### src/rtl/vend_pkg.sv
// Shared types and constants for the vending sequencer: FSM states, change-coin
// type codes and coin values in 0.5-yuan units.
package vend_pkg;

  typedef enum logic [1:0] {
    ACCEPT = 2'd0,
    VEND   = 2'd1,
    CHANGE = 2'd2
  } state_t;

  localparam logic CHG_HALF = 1'b0;
  localparam logic CHG_ONE  = 1'b1;

  localparam int HALF_U = 1;
  localparam int ONE_U  = 2;

endpackage

### src/rtl/vend_sequencer_if.sv
// Coin, selection, dispense and change-hopper signals of the vending sequencer.
// slave is the sequencer side, master is the machine/environment side.
interface vend_sequencer_if #(
  parameter int CREDIT_W = 4
);
  logic                coin_half;
  logic                coin_one;
  logic                coin_reject;
  logic                sel_valid;
  logic [1:0]          sel_id;
  logic [CREDIT_W-1:0] sel_price;
  logic                sel_nack;
  logic                cancel;
  logic                vend_req;
  logic [1:0]          vend_id;
  logic                vend_ack;
  logic                chg_req;
  logic                chg_type;
  logic                chg_ack;
  logic [CREDIT_W-1:0] credit;
  logic                busy;

  modport slave (
    input  coin_half, coin_one, sel_valid, sel_id, sel_price, cancel,
           vend_ack, chg_ack,
    output coin_reject, sel_nack, vend_req, vend_id, chg_req, chg_type,
           credit, busy
  );

  modport master (
    output coin_half, coin_one, sel_valid, sel_id, sel_price, cancel,
           vend_ack, chg_ack,
    input  coin_reject, sel_nack, vend_req, vend_id, chg_req, chg_type,
           credit, busy
  );

endinterface

### src/rtl/vend_change_engine.sv
// Change payout: picks the largest coin that fits the remaining credit and
// handshakes it with the hopper; the owner of the credit register applies the step.
module vend_change_engine
  import vend_pkg::*;
#(
  parameter int CREDIT_W = 4
) (
  input  logic                active,
  input  logic [CREDIT_W-1:0] credit,
  input  logic                chg_ack,
  output logic                chg_req,
  output logic                chg_type,
  output logic                take,
  output logic [CREDIT_W-1:0] credit_next,
  output logic                done
);

  logic use_one;

  // credit only moves on an ack, so req/type stay stable while the hopper works
  assign use_one     = credit >= CREDIT_W'(ONE_U);
  assign chg_req     = active;
  assign chg_type    = (active && use_one) ? CHG_ONE : CHG_HALF;
  assign take        = active && chg_ack;
  assign credit_next = credit - (use_one ? CREDIT_W'(ONE_U) : CREDIT_W'(HALF_U));
  assign done        = take && (credit_next == '0);

endmodule

### src/rtl/vend_sequencer.sv
// Vending machine sequencer: coin crediting, selection, dispense and change.
// Define VEND_TIMEOUT_EN to auto-refund credit left idle for TIMEOUT_CYC cycles.
module vend_sequencer
  import vend_pkg::*;
#(
  parameter int CREDIT_W    = 4,
  parameter int MAX_CREDIT  = 10,
  parameter int TIMEOUT_CYC = 1000
) (
  input logic              clk,
  input logic              reset,
  vend_sequencer_if.slave  bus
);

  localparam int SUM_W = CREDIT_W + 1;

  state_t              state, state_next;
  logic [CREDIT_W-1:0] credit, credit_next;
  logic [1:0]          vend_id;
  logic [SUM_W-1:0]    base_one, base_half, coin_sum;
  logic                sel_ok, one_ok, half_ok, coin_en;
  logic                chg_take, chg_done, timeout_hit;
  logic [CREDIT_W-1:0] chg_credit_next;

  // coin_one is judged first, coin_half against the sum it leaves
  assign base_one  = {1'b0, credit} + SUM_W'(ONE_U);
  assign one_ok    = coin_en && bus.coin_one && (base_one <= SUM_W'(MAX_CREDIT));
  assign base_half = (one_ok ? base_one : {1'b0, credit}) + SUM_W'(HALF_U);
  assign half_ok   = coin_en && bus.coin_half && (base_half <= SUM_W'(MAX_CREDIT));
  assign coin_sum  = {1'b0, credit} + (one_ok ? SUM_W'(ONE_U) : '0)
                   + (half_ok ? SUM_W'(HALF_U) : '0);

  assign sel_ok  = (state == ACCEPT) && bus.sel_valid && !bus.cancel &&
                   (bus.sel_price != '0) && (bus.sel_price <= credit);
  assign coin_en = (state == ACCEPT) && !sel_ok;

  assign bus.coin_reject = (bus.coin_one && !one_ok) || (bus.coin_half && !half_ok);
  assign bus.sel_nack    = bus.sel_valid && !sel_ok;
  assign bus.vend_req    = (state == VEND);
  assign bus.vend_id     = vend_id;
  assign bus.credit      = credit;
  assign bus.busy        = (state != ACCEPT);

  vend_change_engine #(.CREDIT_W(CREDIT_W)) u_change (
    .active      (state == CHANGE),
    .credit      (credit),
    .chg_ack     (bus.chg_ack),
    .chg_req     (bus.chg_req),
    .chg_type    (bus.chg_type),
    .take        (chg_take),
    .credit_next (chg_credit_next),
    .done        (chg_done)
  );

`ifdef VEND_TIMEOUT_EN
  localparam int TO_W = $clog2(TIMEOUT_CYC + 1);
  logic [TO_W-1:0] idle_cnt;
  logic            activity;

  assign activity    = bus.coin_half || bus.coin_one || bus.sel_valid || bus.cancel;
  assign timeout_hit = (state == ACCEPT) && (credit != '0) && !activity &&
                       (idle_cnt == TO_W'(TIMEOUT_CYC - 1));

  always_ff @(posedge clk or negedge reset) begin
    if (!reset)
      idle_cnt <= '0;
    else if ((state != ACCEPT) || (credit == '0) || activity || timeout_hit)
      idle_cnt <= '0;
    else
      idle_cnt <= idle_cnt + 1'b1;
  end
`else
  assign timeout_hit = 1'b0;
`endif

  always_ff @(posedge clk or negedge reset) begin
    if (!reset) begin
      state   <= ACCEPT;
      credit  <= '0;
      vend_id <= '0;
    end else begin
      state  <= state_next;
      credit <= credit_next;
      if (sel_ok)
        vend_id <= bus.sel_id;
    end
  end

  // coins landing with a cancel are still credited and so refunded with the rest
  always_comb begin
    state_next  = state;
    credit_next = credit;
    case (state)
      ACCEPT: begin
        if (sel_ok) begin
          credit_next = credit - bus.sel_price;
          state_next  = VEND;
        end else begin
          credit_next = coin_sum[CREDIT_W-1:0];
          if ((bus.cancel && (credit != '0)) || timeout_hit)
            state_next = CHANGE;
        end
      end
      VEND: begin
        if (bus.vend_ack)
          state_next = (credit != '0) ? CHANGE : ACCEPT;
      end
      CHANGE: begin
        if (chg_take)
          credit_next = chg_credit_next;
        if (chg_done)
          state_next = ACCEPT;
      end
      default: state_next = ACCEPT;
    endcase
  end

endmodule

### src/flat_wrapper.sv
// flat-port wrapper written by rule: the top's interface ports become plain ports
module vend_sequencer_flat import vend_pkg::*;
#(
  parameter int CREDIT_W    = 4,
  parameter int MAX_CREDIT  = 10,
  parameter int TIMEOUT_CYC = 1000
)
  (clk, reset, bus_coin_half, bus_coin_one, bus_sel_valid, bus_sel_id, bus_sel_price, bus_cancel, bus_vend_ack, bus_chg_ack, bus_coin_reject, bus_sel_nack, bus_vend_req, bus_vend_id, bus_chg_req, bus_chg_type, bus_credit, bus_busy);
  vend_sequencer_if #(.CREDIT_W(CREDIT_W)) bus_i ();
  input logic clk;
  input logic reset;
  input wire logic [$bits(bus_i.coin_half)-1:0] bus_coin_half;
  input wire logic [$bits(bus_i.coin_one)-1:0] bus_coin_one;
  input wire logic [$bits(bus_i.sel_valid)-1:0] bus_sel_valid;
  input wire logic [$bits(bus_i.sel_id)-1:0] bus_sel_id;
  input wire logic [$bits(bus_i.sel_price)-1:0] bus_sel_price;
  input wire logic [$bits(bus_i.cancel)-1:0] bus_cancel;
  input wire logic [$bits(bus_i.vend_ack)-1:0] bus_vend_ack;
  input wire logic [$bits(bus_i.chg_ack)-1:0] bus_chg_ack;
  output wire logic [$bits(bus_i.coin_reject)-1:0] bus_coin_reject;
  output wire logic [$bits(bus_i.sel_nack)-1:0] bus_sel_nack;
  output wire logic [$bits(bus_i.vend_req)-1:0] bus_vend_req;
  output wire logic [$bits(bus_i.vend_id)-1:0] bus_vend_id;
  output wire logic [$bits(bus_i.chg_req)-1:0] bus_chg_req;
  output wire logic [$bits(bus_i.chg_type)-1:0] bus_chg_type;
  output wire logic [$bits(bus_i.credit)-1:0] bus_credit;
  output wire logic [$bits(bus_i.busy)-1:0] bus_busy;
  assign bus_i.coin_half = bus_coin_half;
  assign bus_i.coin_one = bus_coin_one;
  assign bus_i.sel_valid = bus_sel_valid;
  assign bus_i.sel_id = bus_sel_id;
  assign bus_i.sel_price = bus_sel_price;
  assign bus_i.cancel = bus_cancel;
  assign bus_i.vend_ack = bus_vend_ack;
  assign bus_i.chg_ack = bus_chg_ack;
  assign bus_coin_reject = bus_i.coin_reject;
  assign bus_sel_nack = bus_i.sel_nack;
  assign bus_vend_req = bus_i.vend_req;
  assign bus_vend_id = bus_i.vend_id;
  assign bus_chg_req = bus_i.chg_req;
  assign bus_chg_type = bus_i.chg_type;
  assign bus_credit = bus_i.credit;
  assign bus_busy = bus_i.busy;
  vend_sequencer #(.CREDIT_W(CREDIT_W), .MAX_CREDIT(MAX_CREDIT), .TIMEOUT_CYC(TIMEOUT_CYC)) u_core (.clk(clk), .reset(reset), .bus(bus_i));
endmodule
### config.mk
export PLATFORM = ihp-sg13g2
export DESIGN_NAME = vend_sequencer_flat
export DESIGN_NICKNAME = d
export VERILOG_FILES = /design/src/rtl/vend_pkg.sv /design/src/rtl/vend_sequencer_if.sv /design/src/rtl/vend_change_engine.sv /design/src/rtl/vend_sequencer.sv /design/src/flat_wrapper.sv
export SDC_FILE = /design/constraint.sdc
export NUM_CORES = 1
export LEC_CHECK = 0
export BUFFER_PORTS_ARGS = -buffer_cell sg13g2_buf_2
export CAP_MARGIN = 30
export CORE_UTILIZATION = 30
export CTS_BUF_LIST = sg13g2_buf_2
export CTS_CLUSTER_SIZE = 5
export DETAILED_ROUTE_END_ITERATION = 12
export PLACE_DENSITY = 0.57
export SLEW_MARGIN = 20
export SYNTH_ARGS = -nofsm -noshare
export SYNTH_HDL_FRONTEND = slang
export SYNTH_SLANG_ARGS = --single-unit
### constraint.sdc
create_clock -name clk -period 2.78 [get_ports clk]
set_input_delay 0.139 -clock clk [delete_from_list [all_inputs] [get_ports clk]]
set_output_delay 0.139 -clock clk [all_outputs]
set_load 0.02 [all_outputs]
==> results.md, run 1 <==
- Distinct cell type count after synthesis: 31
- Wire per inst: 24.38 um
- DR DRC count: 0
- Dpl cells: 144
- Final hold vios: 0
- Flop-to-flop setup slack: 1.33 ns
- CP max FO: 6
- Final nets: 163
- H-tree levels: 1
- Global Route Usage Sum: 4.476%
- Max-fanout violation count: 0
- Setup bufs post-CTS: 0
- WHS: 0.1792 ns
- GRT overflow: 0
- First-pass GRT wire length: 5587 um
- Power per cell area: 462.0 mW/mm^2
- Metal2 Resource Use GR: 10.71%
- Critical Path End Type: output pin
- Clock Tree Root: buf_2
- Io pins: 26
- Finished Layout Cells: 147
- CTS resizes: 0
- IO Port Bufs: 25
- Commonest non-fill, non-tap cell in the layout: buf_2
- CP startpoint kind: register
- Clock latency on the worst-skew pair: 0.16 ns
- Metal3 GRT Util: 7.527%
- Leakage: 199.5 nW
- Synth area leader: dfrbpq_1
- Most frequent cells in the layout: 28 x buf_2, 12 x o21ai_1, 11 x nand2b_1, 10 x nand2_1
- Commonest register cell after synthesis: dfrbpq_1
- Routed WL: 3584 um
- Initial antenna violation count: 0
- Syn_area_per_cell: 13.16 sq um
- Area Overhead vs Synth: 12.62%
- Post-synthesis sequential area ratio: 25.23%
- Mapped Area: 0.001553 sq mm
- CTS tree: built
- Die area: 0.01144 sq mm
- Drt pass-1 iters: 4
- Worst slack, placed: 1.386 ns
- Max Slew Vio Count: 0
- Vias in the first global route: 889
- Final worst-path cycle share: 55.41%
- Clock tree buffer depth: 2
- Post-route minimum period: 1.540 ns
- Syn nets: 132
- Row count: 18
- Synth area leaders: dfrbpq_1 25%, mux2_1 9.3%, o21ai_1 7.0%
- Hold Buf Count CTS: 0
- Worst Path Arrival: 1.40 ns
- Final worst slack: 1.240 ns
- Crit path to: bus_coin_reject
- Post-synthesis simple-gate area fraction: 36.92%
- TritonCTS Buffers: 3
- Initial core utilization: 31.92%
- Clock tree sinks: 8
- Diodes inserted: 0
- Crit Path Category: reg -> out
- Status: finished, final reports clean
- Register-to-Register Path Depth: 7
- Vias: 897
- Area after DPL: 0.001722 sq mm
- Yosys top cell area share: 25.23%
- Worst Hold Class: in -> reg
- Peak Freq: 649.2 MHz
- Worst R2R End: u_core.bus.credit[2]
- Largest net degree at the start of global routing: 9
- Die Width: 107.0 um
- TNS Setup: 0 ns
- CTS clk-pin slew, worst paths: 0.06 ns
- Busiest metal layer after global routing: Metal2
- Unrepaired setup endpoints after global routing: no
- Maximum vdd ir drop: 2817 uV
- Cells after synthesis: 118
- Die height: 107.0 um
- Antenna Nets Post-Route: 0
- Combinational family with the most area after synthesis: simple AND/OR/NAND/NOR gates
- HPWL after DPL: 3017 um
- Slew margin rel.: 90.97%
- XOR/XNOR share of the synthesized area: 4.673%
- Design Area, Final: 0.001749 sq mm
- Setup Viol. Count Final: 0
- Core Footprint: 0.004866 sq mm
- Vias per Instance: 6.102
- Post-synthesis mux area share: 9.346%
- GP Congestion: 0.5143
- CP Data Required Time: 2.64 ns
- Fraction of layout cells with a size suffix above 1: 23.13%
- Max cap viols: 0
- GR Util Metal4: 0.04283%
- Yosys reg bits: 8
- Drt initial violations: 156
- Worst-Margin Slew: 0.2264 ns
- Final clock skew: 0.01563 ns
- Worst reg2reg startpoint: u_core.state[0]
- Ys Warns: 1
- Tap cells: 0
- Complex-gate fraction of the synthesized area: 14.83%
- Critical Path Source: u_core.state[0]
[worst min-delay path by stage]
stage	slack (ns)	endpoint	cells past startpoint	startpoint
4_1_cts	0.18	u_core.bus.vend_id[1]	2	bus_sel_id[1]
3_5_place_dp	0.31	u_core.bus.vend_id[1]	1	u_core.bus.vend_id[1]
2_1_floorplan	0.24	u_core.bus.credit[0]	0	reset
5_1_grt	0.18	u_core.bus.vend_id[1]	2	bus_sel_id[1]
3_3_place_gp	0.31	u_core.bus.vend_id[0]	1	u_core.bus.vend_id[0]
6_report	0.18	u_core.bus.vend_id[1]	2	bus_sel_id[1]
[final cells by class]
cell class / instances / area (sq um)
clock buffer: 3 / 27.22
fill: 337 / 3117
inverter: 6 / 38.10
multi-input combinational: 99 / 1022
sequential: 8 / 391.9
timing repair buffer: 31 / 270.3
[synthesized netlist by cell type, types with 2 or more instances]
| cell | instances |
|---|---|
| mux2_1 | 8 |
| nand2_1 | 10 |
| nor4_1 | 2 |
| nor3_1 | 4 |
| o21ai_1 | 12 |
| a21oi_1 | 8 |
| nor2b_1 | 7 |
| a22oi_1 | 2 |
| nand2b_2 | 2 |
| xor2_1 | 2 |
| nand4_1 | 3 |
| dfrbpq_1 | 8 |
| buf_2 | 2 |
| nand2b_1 | 11 |
| inv_1 | 5 |
| xnor2_1 | 3 |
| nor2_1 | 6 |
| nand3_1 | 8 |
| and2_1 | 3 |
[stage by stage]
step                power [mW]  util, %
floorplan               0.6605        -
global placement        0.7617    35.38
detailed placement      0.7597    35.38
CTS                     0.8086    35.94
global route            0.8676    35.94
finish                  0.8081    35.94
[metal layers]
| metal | vias up | wire, um |
|---|---|---|
| Metal2 | 398 | 1734 |
| Metal1 | 472 | - |
| Metal4 | 0 | 131 |
| Metal5 | - | 0 |
| Metal3 | 27 | 1718 |
[sequential cells by signal (all words and copies together) (netlist names)]
signal / count
u_core.state: 2
u_core.bus.vend_id: 2
u_core.bus.credit: 4
[worst max-delay path, stage by stage (launching register included)]
cell	delay [ns]
dfrbpq_1	0.26
nor2_2	0.16
inv_4	0.07
nor2_1	0.12
nand3_1	0.21
nand2_2	0.16
o21ai_1	0.11
nand2_1	0.05
buf_2	0.10
[power breakdown]
part | switching [mW] | internal (mW) | total, mW
Sequential | 0.0378 | 0.232 | 0.270
Clock | 0.0266 | 0.0214 | 0.0481
Combinational | 0.274 | 0.215 | 0.490
Total | 0.339 | 0.469 | 0.808
[logic make-up (layout without fill, tap and decap cells)]
logic type / Yosys count / after routing
simple gates: 62 / 62
buf+inv: 11 / 40
compound gates: 24 / 24
mux: 8 / 8
xor+xnor: 5 / 5
flops: 8 / 8
No activity file was read; power rests on OpenSTA's default activity.
==> run 2: changes to the inputs <==
Settings changed: ABC_AREA set to 1, PLACE_DENSITY 0.57 to 0.58.
Clock period 2.78 ns to 1.45 ns, I/O delays scaled along.
==> results.md, run 2 <==
- GRT overflow: 0 (unchanged)
- HPWL after DPL: 2966 um (-1.7%)
- Biggest regs: u_core.bus.credit (4), u_core.bus.vend_id (2), u_core.state (2)
- Global Route Usage Sum: 4.802% (+0.33 points)
- CP max FO: 7 (+1)
- Vias: 1,079 (+20%)
- CP delay by family, top: simple AND/OR/NAND/NOR gates
- Fill cells: 295 (-12%)
- Cells after synthesis: 126 (+6.8%)
- Logic pwr share: 65.3% (+4.7 points)
- Ys Warns: 1 (unchanged)
- Max reg flops: 4 (unchanged)
- CP peak stage delay: 0.23 ns (-0.03 ns)
- Critical Path Source: u_core.bus.credit[1]
- GP Congestion: 0.4561 (-11%)
- Syn_area_per_cell: 11.36 sq um (-14%)
- Synth area leaders: dfrbpq_1 27%, nand2_1 9.1%, a21oi_1 8.9%
- Most used cell, CP: nand2_2
- Die area: 0.01083 sq mm (-5.3%)
- Post-route minimum period: 1.423 ns
- Wire per inst: 20.11 um (-18%)
- Hold Path Origin: bus_sel_id[0]
- Worst Hold Class: in -> reg
- IO Port Bufs: 25 (unchanged)
- Final nets: 211 (+29%)
- Leakage: 156.8 nW (-21%)
- Commonest non-fill, non-tap cell in the layout: buf_1
- Diodes inserted: 0 (unchanged)
- Slew margin rel.: 88.39% (-2.6 points)
- First-pass GRT wire length: 5810 um (+4.0%)
- DR DRC count: 0 (unchanged)
- Top reg by flops: u_core.bus.credit
- Core Footprint: 0.004411 sq mm (-9.4%)
- Net Switching: 0.8020 mW (+140%)
- Final worst-path cycle share: 98.11%
- Final hold vios: 0 (unchanged)
- Internal power: 0.9931 mW (+110%)
- Max Slew Vio Count: 0 (unchanged)
- Critical Path End Type: register
- Area after DPL: 0.001784 sq mm (+3.6%)
- Initial core utilization: 32.46% (+0.54 points)
- Clock Tree Root: buf_2
- Crit Path Category: reg -> reg
- Setup Viol. Count Final: 0 (unchanged)
- TritonCTS Buffers: 3 (unchanged)
- Max-fanout violation count: 0 (unchanged)
- Slowest cell on the critical path: dfrbpq_2
- Drt pass-1 iters: 4 (unchanged)
- Worst Path Arrival: 1.47 ns (+0.07 ns)
- Final worst slack: 0.02740 ns (-1.212 ns)
- Reg power frac: 29.2% (-4.2 points)
- Fraction of layout cells with a size suffix above 1: 28.21% (+5.1 points)
- Worst-Margin Slew: 0.2912 ns (+0.06483 ns)
- Die height: 104.1 um (-2.7%)
- Distinct cell type count after synthesis: 23 (-26%)
- Synth top cells by count: 18 x nand2_1, 16 x nor2_1, 15 x inv_1
- Vias per Instance: 5.533 (-9.3%)
- Most frequent cells in the layout: 39 x buf_1, 30 x buf_2, 17 x nand2_1, 15 x inv_1, 14 x nor2_1
- Worst slack, placed: 0.02315 ns (-1.363 ns)
- Tap cells: 0 (unchanged)
- Status: finished, final reports clean
- Max cap viols: 0 (unchanged)
- CTS tree: built
- Final clock skew: 0.008939 ns (-0.006689 ns)
- Synth area leader: dfrbpq_1
- Largest net degree at the start of global routing: 9 (unchanged)
- Clock share of power: 5.5% (-0.5 points)
- Commonest register cell after synthesis: dfrbpq_1
- H-tree levels: 1 (unchanged)
- Clock tree buffer depth: 2 (unchanged)
- Top-count cell post-synth: nand2_1
- Maximum vdd ir drop: 5142 uV (+83%)
- Vias in the first global route: 966 (+8.7%)
- Clock tree sinks: 8 (unchanged)
- Row count: 17 (-1)
- CP Data Required Time: 1.50 ns (-1.14 ns)
- Mapped Area: 0.001432 sq mm (-7.8%)
- Crit-path cells: inv_8 -> nand2_2 -> a21oi_2 -> nor2b_2 -> nor2b_2 -> nor2b_2 -> nor3_2 -> nand2_2 -> nor2_2 -> nand3_1 -> a21oi_1 -> nand2_1 -> nand2_2 -> nand2_2 -> a21oi_2
- Yosys reg bits: 8 (unchanged)
- Hold Buf Count CTS: 0 (unchanged)
- Switch share: 44.67% (+2.8 points)
- Routed WL: 3922 um (+9.4%)
- Area Overhead vs Synth: 40.81%
- Die Width: 104.1 um (-2.7%)
- Syn nets: 140 (+6.1%)
- Power per cell area: 890.6 mW/mm^2 (+93%)
- Worst reg2reg startpoint: u_core.bus.credit[1]
- Design Area, Final: 0.002016 sq mm (+15%)
- Io pins: 26 (unchanged)
- Antenna Nets Post-Route: 0 (unchanged)
- CP startpoint kind: register
- Drt initial violations: 128 (-18%)
- Unrepaired setup endpoints after global routing: yes
- Clock latency on the worst-skew pair: 0.16 ns (about the same)
- Post-synthesis sequential area ratio: 27.38% (+2.1 points)
- CP Buf/Inv Count: 1 (-1)
- Yosys top cell area share: 27.38% (+2.1 points)
- Initial antenna violation count: 0 (unchanged)
- Peak Freq: 702.9 MHz
- CTS clk-pin slew, worst paths: 0.06 ns (about the same)
-- run 2: cell count changes after synthesis, sizes merged, moves of 2 or more --
cell	before	now
inv	6	19
nand2	11	24
nand2b	13	3
nor2	7	17
a21oi	8	16
mux2	8	2
buf	5	0
and2	3	0
a22oi	2	0
nand4	3	1
nor4	2	0
o21ai	12	10
xor2	2	0
-- run 2: power groups by stage --
stage               logic (mW)  registers, mW  clock network (mW)
CTS                       1.03          0.520              0.0989
global route              1.31          0.532               0.109
finish                    1.17          0.524              0.0982
detailed placement        1.02          0.522                   0
floorplan                0.605          0.576                   0
global placement          1.03          0.521                   0
-- run 2: cell families (layout without fill, tap and decap cells) --
logic type	count (synthesis)	count (layout)	share of synthesized area [%]
flops	8	8	27.38
xor+xnor	2	2	2.028
simple gates	68	68	41.06
mux	2	2	2.535
buf+inv	19	88	8.745
compound gates	27	27	18.25
-- run 2: worst paths after layout --
kind	endpoint	slack (ns)	cells past startpoint
setup / recovery	u_core.bus.credit[2]	0.03	15
hold / removal	u_core.bus.vend_id[0]	0.1	2
setup reg to reg	u_core.bus.credit[2]	0.03	15
hold reg to reg	u_core.bus.vend_id[0]	0.33	1
max in group asynchronous	u_core.bus.vend_id[1]	1.25	1
min in group asynchronous	u_core.bus.credit[3]	0.17	1
-- run 2: timing repair --
action,4_1_cts,5_1_grt
setup endpoints to repair,1,6
pin swaps,0,10
cloned,0,0
resized for setup,1,9
setup buffers,0,24
-- run 2: through the flow --
step	util [%]	TNS (ns)	power (mW)	instances	hold slack (ns)
5_1_grt	45.70	-0.2663	1.953	195	0.09737
2_1_floorplan	-	0	1.181	126	0.1695
4_1_cts	41.09	0	1.650	171	0.1004
3_5_place_dp	40.44	0	1.547	168	0.2677
6_report	45.70	0	1.795	195	0.09751
3_3_place_gp	40.44	0	1.550	168	0.2642
-- run 2: area by class of cell --
cell class / count / area, sq um / area share [%]
clock buffers: 3 / 27.22 / 1.350
flip-flops and latches: 8 / 397.4 / 19.71
multi-input cells: 99 / 938.0 / 46.53
repair buffers: 66 / 528.0 / 26.19
inverters: 19 / 125.2 / 6.211
-- run 2: worst reg2reg max path: stages, from the launching register on --
cell and delay (ns):
dfrbpq_2 0.23, inv_8 0.04, nand2_2 0.05, a21oi_2 0.08
nor2b_2 0.04, nor2b_2 0.06, nor2b_2 0.04, nor3_2 0.16
nand2_2 0.09, nor2_2 0.06, nand3_1 0.11, a21oi_1 0.10
nand2_1 0.08, nand2_2 0.04, nand2_2 0.05, a21oi_2 0.06
-- run 2: per-layer routing --
layer / track usage, % / share of wire (%) / routed length [um] / up-vias
Metal5: 0 / 0 / 0 / -
Metal4: 0 / 3.5 / 139 / 0
Metal3: 6.934 / 41 / 1589 / 29
Metal2: 13.07 / 56 / 2193 / 490
Metal1: - / - / - / 560
